### src/rtl/mem_pkg.sv
// Shared definitions for the memory-access stage.
// Contents: RV32 funct3 width/sign codes, the access FSM state encoding,
// fault codes reported on fault_code, and the misalignment helper.
package mem_pkg;

  // Load codes. Store codes reuse the same low two bits for the width.
  localparam logic [2:0] LB  = 3'b000;
  localparam logic [2:0] LH  = 3'b001;
  localparam logic [2:0] LW  = 3'b010;
  localparam logic [2:0] LBU = 3'b100;
  localparam logic [2:0] LHU = 3'b101;
  localparam logic [2:0] SB  = 3'b000;
  localparam logic [2:0] SH  = 3'b001;
  localparam logic [2:0] SW  = 3'b010;

  typedef enum logic [1:0] {
    ST_IDLE = 2'd0,
    ST_REQ  = 2'd1,
    ST_WAIT = 2'd2
  } state_t;

  typedef enum logic [1:0] {
    FAULT_MISALIGNED_LOAD  = 2'd0,
    FAULT_MISALIGNED_STORE = 2'd1,
    FAULT_BUS_TIMEOUT      = 2'd2
  } fault_code_t;

  // Width is taken from funct3[1:0]; any code that is neither byte nor
  // half is handled as a full word, both here and in the lane logic.
  function automatic logic is_misaligned(input logic [2:0] funct3,
                                         input logic [1:0] lane);
    logic mis;
    mis = 1'b0;
    case (funct3[1:0])
      LB[1:0]: mis = 1'b0;
      LH[1:0]: mis = lane[0];
      default: mis = (lane != 2'b00);
    endcase
    return mis;
  endfunction

endpackage

### src/rtl/mem_access_unit_lsu_align.sv
// Combinational lane steering for the memory-access stage.
// Store side: builds byte enables and replicated write data from the
//   access width (st_size) and byte lane (st_lane).
// Load side: picks the addressed byte/half out of the raw bus word and
//   sign- or zero-extends it according to ld_funct3.
// Ports:
//   st_size, st_lane, st_data -> st_be, st_wdata
//   ld_funct3, ld_lane, ld_rdata -> ld_data
module lsu_align
  import mem_pkg::*;
#(
  parameter int XLEN = 32
) (
  input  logic [1:0]        st_size,
  input  logic [1:0]        st_lane,
  input  logic [XLEN-1:0]   st_data,
  output logic [XLEN/8-1:0] st_be,
  output logic [XLEN-1:0]   st_wdata,
  input  logic [2:0]        ld_funct3,
  input  logic [1:0]        ld_lane,
  input  logic [XLEN-1:0]   ld_rdata,
  output logic [XLEN-1:0]   ld_data
);

  logic [7:0]  byte_val;
  logic [15:0] half_val;
  logic        ld_signed;

  // Sub-word stores replicate the datum across every lane so the memory
  // only has to honour the byte enables.
  always_comb begin
    st_be    = '0;
    st_wdata = '0;
    case (st_size)
      LB[1:0]: begin
        st_be[st_lane] = 1'b1;
        for (int i = 0; i < XLEN / 8; i++) begin
          st_wdata[i*8 +: 8] = st_data[7:0];
        end
      end
      LH[1:0]: begin
        st_be[{st_lane[1], 1'b0} +: 2] = 2'b11;
        for (int i = 0; i < XLEN / 8; i++) begin
          st_wdata[i*8 +: 8] = st_data[(i % 2)*8 +: 8];
        end
      end
      default: begin
        st_be    = '1;
        st_wdata = st_data;
      end
    endcase
  end

  // funct3[2] marks the unsigned variants.
  always_comb begin
    byte_val  = ld_rdata[{ld_lane, 3'b000} +: 8];
    half_val  = ld_rdata[{ld_lane[1], 4'b0000} +: 16];
    ld_signed = ~ld_funct3[2];
    ld_data   = ld_rdata;
    case (ld_funct3[1:0])
      LB[1:0]: ld_data = {{(XLEN-8){byte_val[7] & ld_signed}}, byte_val};
      LH[1:0]: ld_data = {{(XLEN-16){half_val[15] & ld_signed}}, half_val};
      default: ld_data = ld_rdata;
    endcase
  end

endmodule

### src/rtl/mem_access_unit.sv
// Memory-access pipeline stage with a valid/ready request bus and
// variable-latency responses.
// Ports:
//   clk, rst            clock, synchronous active-high reset
//   ex_*                memory op from the execute stage (sampled in IDLE)
//   stall_m             holds upstream while an access is in flight
//   mem_req_*           registered request towards data memory
//   mem_resp_*          load response from data memory
//   wb_*                one-cycle load result pulse
//   fault_*             one-cycle fault pulse (misalignment or timeout)
module mem_access_unit
  import mem_pkg::*;
#(
  parameter int XLEN       = 32,
  parameter int REG_ADDR_W = 5,
  parameter int TIMEOUT    = 1023
) (
  input  logic                  clk,
  input  logic                  rst,
  input  logic                  ex_valid,
  input  logic                  ex_mem_read,
  input  logic                  ex_mem_write,
  input  logic [2:0]            ex_funct3,
  input  logic [XLEN-1:0]       ex_addr,
  input  logic [XLEN-1:0]       ex_wdata,
  input  logic [REG_ADDR_W-1:0] ex_rd,
  output logic                  stall_m,
  output logic                  mem_req_valid,
  input  logic                  mem_req_ready,
  output logic                  mem_req_we,
  output logic [XLEN-1:0]       mem_req_addr,
  output logic [XLEN-1:0]       mem_req_wdata,
  output logic [XLEN/8-1:0]     mem_req_be,
  input  logic                  mem_resp_valid,
  input  logic [XLEN-1:0]       mem_resp_rdata,
  output logic                  wb_valid,
  output logic [REG_ADDR_W-1:0] wb_rd,
  output logic [XLEN-1:0]       wb_data,
  output logic                  fault_valid,
  output logic [1:0]            fault_code,
  output logic [XLEN-1:0]       fault_addr
);

  localparam int CNT_W = $clog2(TIMEOUT + 1);
  localparam logic [CNT_W-1:0] CNT_LAST = CNT_W'(TIMEOUT - 1);

  state_t                state, state_next;
  logic                  accept, misaligned, resp_hit, timeout_hit;
  logic                  load_q;
  logic [2:0]            funct3_q;
  logic [XLEN-1:0]       addr_q;
  logic [REG_ADDR_W-1:0] rd_q;
  logic [CNT_W-1:0]      cnt;
  logic [XLEN/8-1:0]     st_be;
  logic [XLEN-1:0]       st_wdata, ld_data;

  // A simultaneous read+write is treated as a load, so ex_mem_read alone
  // decides the direction once an op is accepted.
  assign accept      = (state == ST_IDLE) && ex_valid && (ex_mem_read || ex_mem_write);
  assign misaligned  = is_misaligned(ex_funct3, ex_addr[1:0]);
  assign resp_hit    = (state == ST_WAIT) && mem_resp_valid;
  assign timeout_hit = (state == ST_WAIT) && !mem_resp_valid && (cnt == CNT_LAST);

  assign stall_m       = (state != ST_IDLE);
  assign mem_req_valid = (state == ST_REQ);

  lsu_align #(.XLEN(XLEN)) u_align (
    .st_size   (ex_funct3[1:0]),
    .st_lane   (ex_addr[1:0]),
    .st_data   (ex_wdata),
    .st_be     (st_be),
    .st_wdata  (st_wdata),
    .ld_funct3 (funct3_q),
    .ld_lane   (addr_q[1:0]),
    .ld_rdata  (mem_resp_rdata),
    .ld_data   (ld_data)
  );

  always_ff @(posedge clk) begin
    if (rst) state <= ST_IDLE;
    else     state <= state_next;
  end

  // Misaligned accepts never leave IDLE; the fault is reported from the
  // datapath block instead.
  always_comb begin
    state_next = state;
    case (state)
      ST_IDLE: if (accept && !misaligned) state_next = ST_REQ;
      ST_REQ:  if (mem_req_ready) state_next = load_q ? ST_WAIT : ST_IDLE;
      ST_WAIT: if (resp_hit || timeout_hit) state_next = ST_IDLE;
      default: state_next = ST_IDLE;
    endcase
  end

  // Request payload is captured at accept and held untouched until the
  // handshake. wb_valid/fault_valid default low so they only pulse.
  always_ff @(posedge clk) begin
    if (rst) begin
      load_q        <= 1'b0;
      funct3_q      <= '0;
      addr_q        <= '0;
      rd_q          <= '0;
      cnt           <= '0;
      mem_req_we    <= 1'b0;
      mem_req_addr  <= '0;
      mem_req_wdata <= '0;
      mem_req_be    <= '0;
      wb_valid      <= 1'b0;
      wb_rd         <= '0;
      wb_data       <= '0;
      fault_valid   <= 1'b0;
      fault_code    <= '0;
      fault_addr    <= '0;
    end else begin
      wb_valid    <= 1'b0;
      fault_valid <= 1'b0;
      if (accept) begin
        load_q   <= ex_mem_read;
        funct3_q <= ex_funct3;
        addr_q   <= ex_addr;
        rd_q     <= ex_rd;
        if (misaligned) begin
          fault_valid <= 1'b1;
          fault_code  <= ex_mem_read ? FAULT_MISALIGNED_LOAD : FAULT_MISALIGNED_STORE;
          fault_addr  <= ex_addr;
        end else begin
          mem_req_we    <= ~ex_mem_read;
          mem_req_addr  <= {ex_addr[XLEN-1:2], 2'b00};
          mem_req_wdata <= st_wdata;
          mem_req_be    <= st_be;
        end
      end
      if (state == ST_REQ && mem_req_ready) begin
        cnt <= '0;
      end
      if (resp_hit) begin
        wb_valid <= 1'b1;
        wb_rd    <= rd_q;
        wb_data  <= ld_data;
      end else if (timeout_hit) begin
        fault_valid <= 1'b1;
        fault_code  <= FAULT_BUS_TIMEOUT;
        fault_addr  <= addr_q;
      end else if (state == ST_WAIT) begin
        cnt <= cnt + 1'b1;
      end
    end
  end

endmodule

### config.mk
export PLATFORM = ihp-sg13g2
export DESIGN_NAME = mem_access_unit
export DESIGN_NICKNAME = d
export VERILOG_FILES = /design/src/rtl/mem_pkg.sv /design/src/rtl/mem_access_unit_lsu_align.sv /design/src/rtl/mem_access_unit.sv
export SDC_FILE = /design/constraint.sdc
export NUM_CORES = 1
export LEC_CHECK = 0
export ABC_AREA = 1
export BUFFER_PORTS_ARGS = -buffer_cell sg13g2_buf_2
export CORE_ASPECT_RATIO = 0.75
export CORE_MARGIN = 22
export CORE_UTILIZATION = 30
export CTS_CLUSTER_DIAMETER = 30
export DETAILED_ROUTE_END_ITERATION = 10
export PLACE_DENSITY = 0.6
export SKIP_CTS_REPAIR_TIMING = 1
export SYNTH_ARGS = -nofsm -noshare
export SYNTH_HDL_FRONTEND = slang
export SYNTH_SLANG_ARGS = --single-unit
### constraint.sdc
create_clock -name clk -period 1.8 [get_ports clk]
set_clock_uncertainty 0.1 [all_clocks]
set_input_delay 0.36 -clock clk [delete_from_list [all_inputs] [get_ports clk]]
set_output_delay 0.36 -clock clk [all_outputs]
set_load 0.01 [all_outputs]
==> flow_summary.ini, run 1 <==
[drt]
drc = 0
first_iter_violations = 317
vias_per_cell = 5.272
vias = 8393
wirelength_um = 44110
wire_per_inst_um = 27.71
antenna_left = 0
first_pass_iters = 4

[logic_synthesis]
yosysTopAreaCell = dfrbpq_1
synth_area_um2 = 17280
syn_inst = 1051
ys_warn_count = 1
synthTopCellsByArea = dfrbpq_1 (55%), a21oi_1 (10%), o21ai_1 (9.6%)
syn_area_per_cell_um2 = 16.44
ys_seq_elements = 193
seq_area_frac_synth_pct = 54.73
ys_types = 30
synth_top_cell_area_share_pct = 54.73

[timing]
maxSlewViolCount = 0
worst_slew_pin_slew_ps = 385.5
finalSetupTns_ps = 0
finalHoldViolCount = 0
rsz0062_at_grt = false
post-route-period-util_pct = 79.40
fin_crit_ps = 1429
finalSetupViolations = 0
fmax_mhz = 699.7
slew_headroom_pct = 84.63
hold_slack_ps = 66.67
drv_fanout = 1

[power]
p_int_mw = 9.053
p_switching_mw = 1.978
seq_power_share_pct = 55.9
p_sw_share_pct = 17.93
p_per_area_nw_per_um2 = 492.7
leakage_nw = 2246
power.share.clock_pct = 36.4
p_comb_share_pct = 7.8
irDropWorstVdd_mv = 20.79

[hold_path]
min_path_type = in2reg
hold_path_startpoint = mem_resp_rdata[6]

[cells_and_area]
final_layout_size_suffix_gt1_share_pct = 23.43
finalNetCount = 1704
diodes = 0
fin_area_um2 = 22400
areaGrowthSynthToFinish_pct = 29.63
layout_commonest_cell = buf_2
finalCoreUtilization_pct = 39.61
final_cell_mix = buf_2 (263), a21oi_1 (196), dfrbpq_1 (193), tiehi (193), o21ai_1 (182)

[floorplan]
rows = 54
nWellTaps = 0
io_pins = 255
die_y_um = 251.8
start_util_pct = 30.56
die_area_um2 = 80860
core_area_um2 = 56530
fp.dieW_um = 321.1

[critical_path]
path_max_fanout = 3
crit_path_end_kind = output pin
rr_endpoint = mem_req_addr[16]$_SDFFE_PP0P_
r2r-start = state[1]$_SDFFE_PP0P_
cp.arrival_ps = 970
r2r_cells = 9
critical_path_class = reg2out
critPathLaunch = state[1]$_SDFFE_PP0P_
endpoint = stall_m
r2r_slack_ps = 440
cp-start-kind = flip-flop
required_ps = 1340

[global_routing]
grt_pass1_wl_um = 65480
grt_max_degree = 17
grt_pass1_vias = 9026
grt_usage_pct = 7.120
antenna_found_initial = 0
grt_overflow = 0

[clock_network]
clkTransAtPathRegs_ps = 30
htreeDepth = 5
numCtsBuffers = 49
cts_sinks = 193
cts_buffer_depth = 3
clock_latency_ps = 370
tritoncts = done
cts_root_buf = buf_8

[run]
cap_violations = 0

[place]
portBuffers = 252
gp_congestion = 0.5742
dpl_cell_area_um2 = 20890
dpl.hpwl_um = 36060

[run_status]
violations = fanout limit
outcome = complete, but fails checks
-- per-layer routing --
layer / GRT usage (%) / wire [um]
Metal5: 0 / 2
Metal2: 16.09 / 21810
Metal4: 0 / 550
Metal3: 12.72 / 21750
-- stage by stage --
stage / std cells / power (mW) / setup WS (ps)
2_1_floorplan: 1244 / 6.714 / 577.5
3_3_place_gp: 1542 / 7.062 / 171.5
3_5_place_dp: 1542 / 7.075 / 138.7
4_1_cts: 1592 / 11.13 / 325.5
5_1_grt: 1592 / 11.43 / 275.0
6_report: 1592 / 11.03 / 370.8
-- Yosys cell counts --
cell	n
a21o_1	1
a21oi_1	196
a21oi_2	21
a221oi_1	10
a22oi_1	8
and2_1	1
buf_1	26
buf_2	15
buf_4	17
buf_8	24
dfrbpq_1	193
inv_1	101
inv_2	4
inv_4	5
inv_8	2
nand2_1	94
nand2_2	6
nand2b_1	2
nand2b_2	2
nand3_1	21
nor2_1	49
nor2_2	7
nor2b_1	37
nor2b_2	1
nor3_1	19
nor3_2	4
o21ai_1	182
or2_1	1
tiehi	1
tielo	1
-- flip-flops by register name, indices dropped and copies added (netlist names) --
name           flops
fault_addr        32
wb_rd              5
mem_req_addr      30
mem_req_we         1
load_q             1
state              2
wb_valid           1
mem_req_be         4
fault_code         2
addr_q            32
funct3_q           3
mem_req_wdata     32
cnt               10
wb_data           32
fault_valid        1
rd_q               5
-- final cells by class --
type / count / area [um^2]
fill: 3595 / 34140
multi-input combinational: 662 / 6000
sequential: 193 / 9455
clock inverter: 1 / 5.443
tie: 195 / 1415
clock buffer: 49 / 1504
timing repair buffer: 380 / 3346
inverter: 112 / 669.5
-- cells by family after synthesis --
logic type	count (synthesis)	synth area share (%)
and+or+nand+nor	244	11.70
other	2	0.08402
DFF	193	54.73
buffers and inverters	194	10.46
AOI/OAI and AO/OA	418	23.03
-- worst min path at each step --
stage	to	depth (start not counted)
after floorplan	load_q$_SDFFE_PP0P_	2
after global placement	addr_q[4]$_SDFFE_PP0P_	2
after detailed placement	mem_req_addr[29]$_SDFFE_PP0P_	2
after CTS	wb_data[6]$_SDFFE_PP0P_	3
after global routing	wb_data[17]$_SDFFE_PP0P_	3
final	wb_data[6]$_SDFFE_PP0P_	3
-- worst max-delay path: stages, from the launching register on --
cell	delay, ps
dfrbpq_1	210
nand2b_2	110
buf_1	150
buf_2	130
-- power by group through the flow --
stage	clock network, mW	registers (mW)	logic, mW
after global placement	0	6.21	0.849
after floorplan	0	6.22	0.491
after CTS	4.11	6.17	0.861
after global routing	4.28	6.18	0.965
after detailed placement	0	6.22	0.857
final	4.01	6.16	0.857
No activity file was read; power rests on OpenSTA's default activity.
==> run 2, diff against run 1 <==
Settings changed: PLACE_DENSITY 0.6 to 0.62.
Clock period 1.8 ns to 1.3 ns, I/O delays scaled along.
==> run 2 against run 1 <==
Effect of this change: the run still ends with fanout limit unresolved; design area increased by 10%; clock-buffer cell count unchanged; critical path depth increased by 5; sequential cell count unchanged; via count increased by 5.2%; worst setup slack got worse by 360 ps; critical endpoint is now fault_addr[17]$_SDFF_PP0_; largest power group unchanged.
==> flow_summary.ini, run 2 (synthesis gave the netlist of run 1 again) <==
[global_routing]
grt_pass1_wl_um = 64950
grt_pass1_vias = 9140
antenna_found_initial = 0
grt_usage_pct = 7.040
grt_max_degree = 17
grt_overflow = 0

[drt]
drc = 0
wire_per_inst_um = 26.35
vias = 8830
first_pass_iters = 4
dr_wl_metal3_um = 21350
metal2Wirelength_um = 23060
dr_wl_metal4_um = 541
wirelength_um = 44950
first_iter_violations = 358
antenna_left = 0
vias_per_cell = 5.176

[floorplan]
nWellTaps = 0
rows = 54
io_pins = 255
fp.dieW_um = 321.1
die_area_um2 = 80860
die_y_um = 251.8
start_util_pct = 30.56
core_area_um2 = 56530

[place]
dp_slack_ps = -259.1
portBuffers = 252
place_inst = 1579
dpl.hpwl_um = 36070
dpl_cell_area_um2 = 21710
gp_congestion = 0.5741

[timing]
fmax_mhz = 777.5
post-route-period-util_pct = 98.94
fin_crit_ps = 1286
worst_slew_pin_slew_ps = 193.8
rsz0062_at_grt = true
setup_ws_ps = 13.83
hold_slack_ps = 9.244
drv_fanout = 1
finalSetupTns_ps = 0
slew_headroom_pct = 92.27
finalHoldViolCount = 0
maxSlewViolCount = 0
finalSetupViolations = 0

[hold_path]
hold_path_startpoint = ex_wdata[1]
hold_depth = 3
min_to = mem_req_wdata[1]$_SDFFE_PP0P_
min_path_type = in2reg

[cells_and_area]
fin_area_um2 = 24730
layout_commonest_cell = buf_2
final_layout_size_suffix_gt1_share_pct = 26.96
finalCoreUtilization_pct = 43.75
areaGrowthSynthToFinish_pct = 43.16
diodes = 0
instances_no_fill = 1706
final_cell_mix = buf_2 (282), tiehi (193), dfrbpq_1 (191)
finalNetCount = 1818

[clock_network]
clkTransAtPathRegs_ps = 30
cts_sinks = 193
numCtsBuffers = 49
clock_latency_ps = 370
htreeDepth = 5
cts_buffer_depth = 3
tritoncts = done
cts_root_buf = buf_8

[critical_path]
crit_path_end_kind = flip-flop
cp.arrival_ps = 1430
r2r_cells = 8
cp-start-kind = flip-flop
r2r_slack_ps = 10
path_max_fanout = 8
critPathLaunch = state[1]$_SDFFE_PP0P_
r2r-start = state[1]$_SDFFE_PP0P_
rr_endpoint = fault_addr[17]$_SDFF_PP0_
required_ps = 1440
critical_path_class = reg2reg

[power]
p_per_area_nw_per_um2 = 628.7
leakage_nw = 2144
irDropWorstVdd_mv = 8.885
power.total_mw = 15.55

[run]
cap_violations = 0

[run_status]
violations = fanout limit
outcome = complete, but fails checks
[run 2: final cells by class]
type | count | area, um^2
clock buffers | 49 | 1504
clock inverters | 1 | 5.443
fillers | 3491 | 31800
inverters | 112 | 669.5
multi-input cells | 662 | 6100
flip-flops and latches | 193 | 9458
tie cells | 195 | 1415
repair buffers | 494 | 5581
[run 2: worst max-delay path, cell delays in order (launching register included)]
cell	delay [ps]
dfrbpq_2	190
nand2b_2	140
nand2b_2	140
buf_2	90
nor2_2	100
buf_2	120
buf_4	120
nand2_1	60
a21oi_1	100
[run 2: worst max path at each step]
stage	endpoint	slack, ps	depth (start not counted)
after floorplan	fault_addr[22]$_SDFF_PP0_	180	10
after global placement	mem_req_addr[23]$_SDFFE_PP0P_	-160	11
after detailed placement	mem_req_wdata[22]$_SDFFE_PP0P_	-260	13
after CTS	mem_req_wdata[22]$_SDFFE_PP0P_	-90	10
after global routing	fault_addr[13]$_SDFF_PP0_	-70	9
final	fault_addr[17]$_SDFF_PP0_	10	8
[run 2: layer usage]
layer	vias up	share of wire, %	GRT usage, %
Metal1	4795	-	-
Metal2	3933	51	16.00
Metal3	100	47	12.51
Metal4	2	1.2	0
Metal5	-	0.0022	0
[run 2: report_power, final]
part | switching, mW | total [mW] | internal, mW
clock network | 1.87 | 5.52 | 3.66
logic | 0.790 | 1.49 | 0.699
registers | 0.105 | 8.54 | 8.43
total | 2.76 | 15.5 | 12.8
==> run 3, diff against run 2 <==
Settings changed: PLACE_DENSITY 0.62 to 0.51.
==> run 3 against run 2 <==
Effect of this change: global-route usage is 0.13 points higher; total power hardly changed; largest cell class unchanged; the flow still finishes with violations (fanout limit); die area stayed put; maximum frequency is 4.6% higher; clock-buffer cell count stayed put; register-to-register slack better by 80 ps; sequential power hardly changed; combinational power is 3% lower; routed wire length hardly changed; first-iteration DRC count is 15% lower; core utilization is 0.44 points lower; final cell count is 0.41% lower.
==> flow_summary.ini, run 3 (synthesis gave the netlist of run 1 again) <==
[run_status]
outcome = complete, but fails checks
violations = fanout limit

[floorplan]
rows = 54
nWellTaps = 0
core_area_um2 = 56530
start_util_pct = 30.56
die_y_um = 251.8
die_area_um2 = 80860
fp.dieW_um = 321.1
io_pins = 255

[power]
p_per_area_nw_per_um2 = 634.6
irDropWorstVdd_mv = 15.11
leakage_nw = 2157

[drt]
vias_per_cell = 5.128
vias = 8713
drc = 0
wirelength_um = 44920
dr_wl_metal4_um = 304
antenna_left = 0
first_pass_iters = 4
dr_wl_metal3_um = 21580
top_layer = Metal5
wire_per_inst_um = 26.44
metal2Wirelength_um = 23010
first_iter_violations = 305

[clock_network]
cts_buffer_depth = 3
htreeDepth = 5
cts_root_buf = buf_8
cts_sinks = 193
tritoncts = done
clock_latency_ps = 380
numCtsBuffers = 49
clkTransAtPathRegs_ps = 30

[critical_path]
crit_chain = nand2b_2 > buf_2 > buf_2
crit_path_end_kind = output pin
cp-start-kind = flip-flop
critical_path_class = reg2out
r2r_cells = 9
r2r_slack_ps = 90
cp.depth = 3
cpMostUsedCell = buf_2
required_ps = 940
cpPeakStageDelay_ps = 190
critical_path.slowest_cell = dfrbpq_2
cpLargestDelayFamily = flip-flops
critPathBufInv = 2
cp.arrival_ps = 870
path_max_fanout = 3

[global_routing]
antenna_found_initial = 0
grt_pass1_vias = 9085
grt_overflow = 0
grt_max_degree = 17
grt_usage_pct = 7.172
grt_pass1_wl_um = 65330

[timing]
finalHoldViolCount = 0
slew_headroom_pct = 91.18
drv_fanout = 1
post-route-period-util_pct = 94.62
finalSetupViolations = 0
fmax_mhz = 813.0
maxSlewViolCount = 0
worst_slew_pin_slew_ps = 221.3
setup_ws_ps = 69.98
rsz0062_at_grt = true
fin_crit_ps = 1230
hold_slack_ps = 14.11

[cells_and_area]
final_cell_mix = buf_2 (291), a21oi_1 (195), tiehi (193)
layout_commonest_cell = buf_2
final_layout_size_suffix_gt1_share_pct = 26.25
diodes = 0
finalNetCount = 1811
areaGrowthSynthToFinish_pct = 41.72
instances_no_fill = 1699

[hold_path]
min_path_type = in2reg
hold_depth = 3

[place]
dpl.hpwl_um = 36060
gp_congestion = 0.5449
portBuffers = 252
place_inst = 1577
dp_slack_ps = -186.5

[run]
cap_violations = 0
run 3: routing by layer:
| layer | track usage [%] | vias to the layer above |
|---|---|---|
| Metal5 | 0 | - |
| Metal4 | 0 | 9 |
| Metal3 | 12.87 | 80 |
| Metal2 | 16.14 | 3846 |
| Metal1 | - | 4778 |
run 3: worst paths after layout:
path,startpoint,end
setup / recovery,state[1]$_SDFFE_PP0P_,stall_m
hold / removal,ex_addr[4],fault_addr[4]$_SDFF_PP0_
setup reg to reg,state[1]$_SDFFE_PP0P_,mem_req_addr[26]$_SDFFE_PP0P_
hold reg to reg,mem_req_addr[29]$_SDFFE_PP0P_,mem_req_addr[29]$_SDFFE_PP0P_
run 3: worst register-to-register path: stages (launching register included):
cell and delay (ps):
dfrbpq_2 190, nand2b_2 120, nand2b_2 150, inv_2 40
nand2_2 60, buf_8 110, buf_16 80, buf_4 90
o21ai_1 100, a21oi_1 50
run 3: through the flow:
| stage | util [%] | power [mW] | cell area [um^2] | setup TNS, ps |
|---|---|---|---|---|
| 2_1_floorplan | - | 9.297 | 18680 | 0 |
| 3_3_place_gp | 38.28 | 9.901 | 21640 | -16320 |
| 3_5_place_dp | 38.28 | 9.910 | 21640 | -17750 |
| 4_1_cts | 40.95 | 15.52 | 23150 | -466.3 |
| 5_1_grt | 43.31 | 16.10 | 24490 | -46.66 |
| 6_report | 43.31 | 15.54 | 24490 | 0 |
run 3: power breakdown:
| group | switching, mW | internal [mW] |
|---|---|---|
| sequential | 0.104 | 8.43 |
| combinational | 0.777 | 0.673 |
| clock | 1.89 | 3.66 |
run 3: cell type report:
type                            count  area (um^2)
Sequential cell                   193         9460
Fill cell                        3501        32050
Timing Repair Buffer              487         5396
Multi-Input combinational cell    662         6017
Tie cell                          195         1415
Clock buffer                       49         1504
Inverter                          112        687.7
Clock inverter                      1        5.443
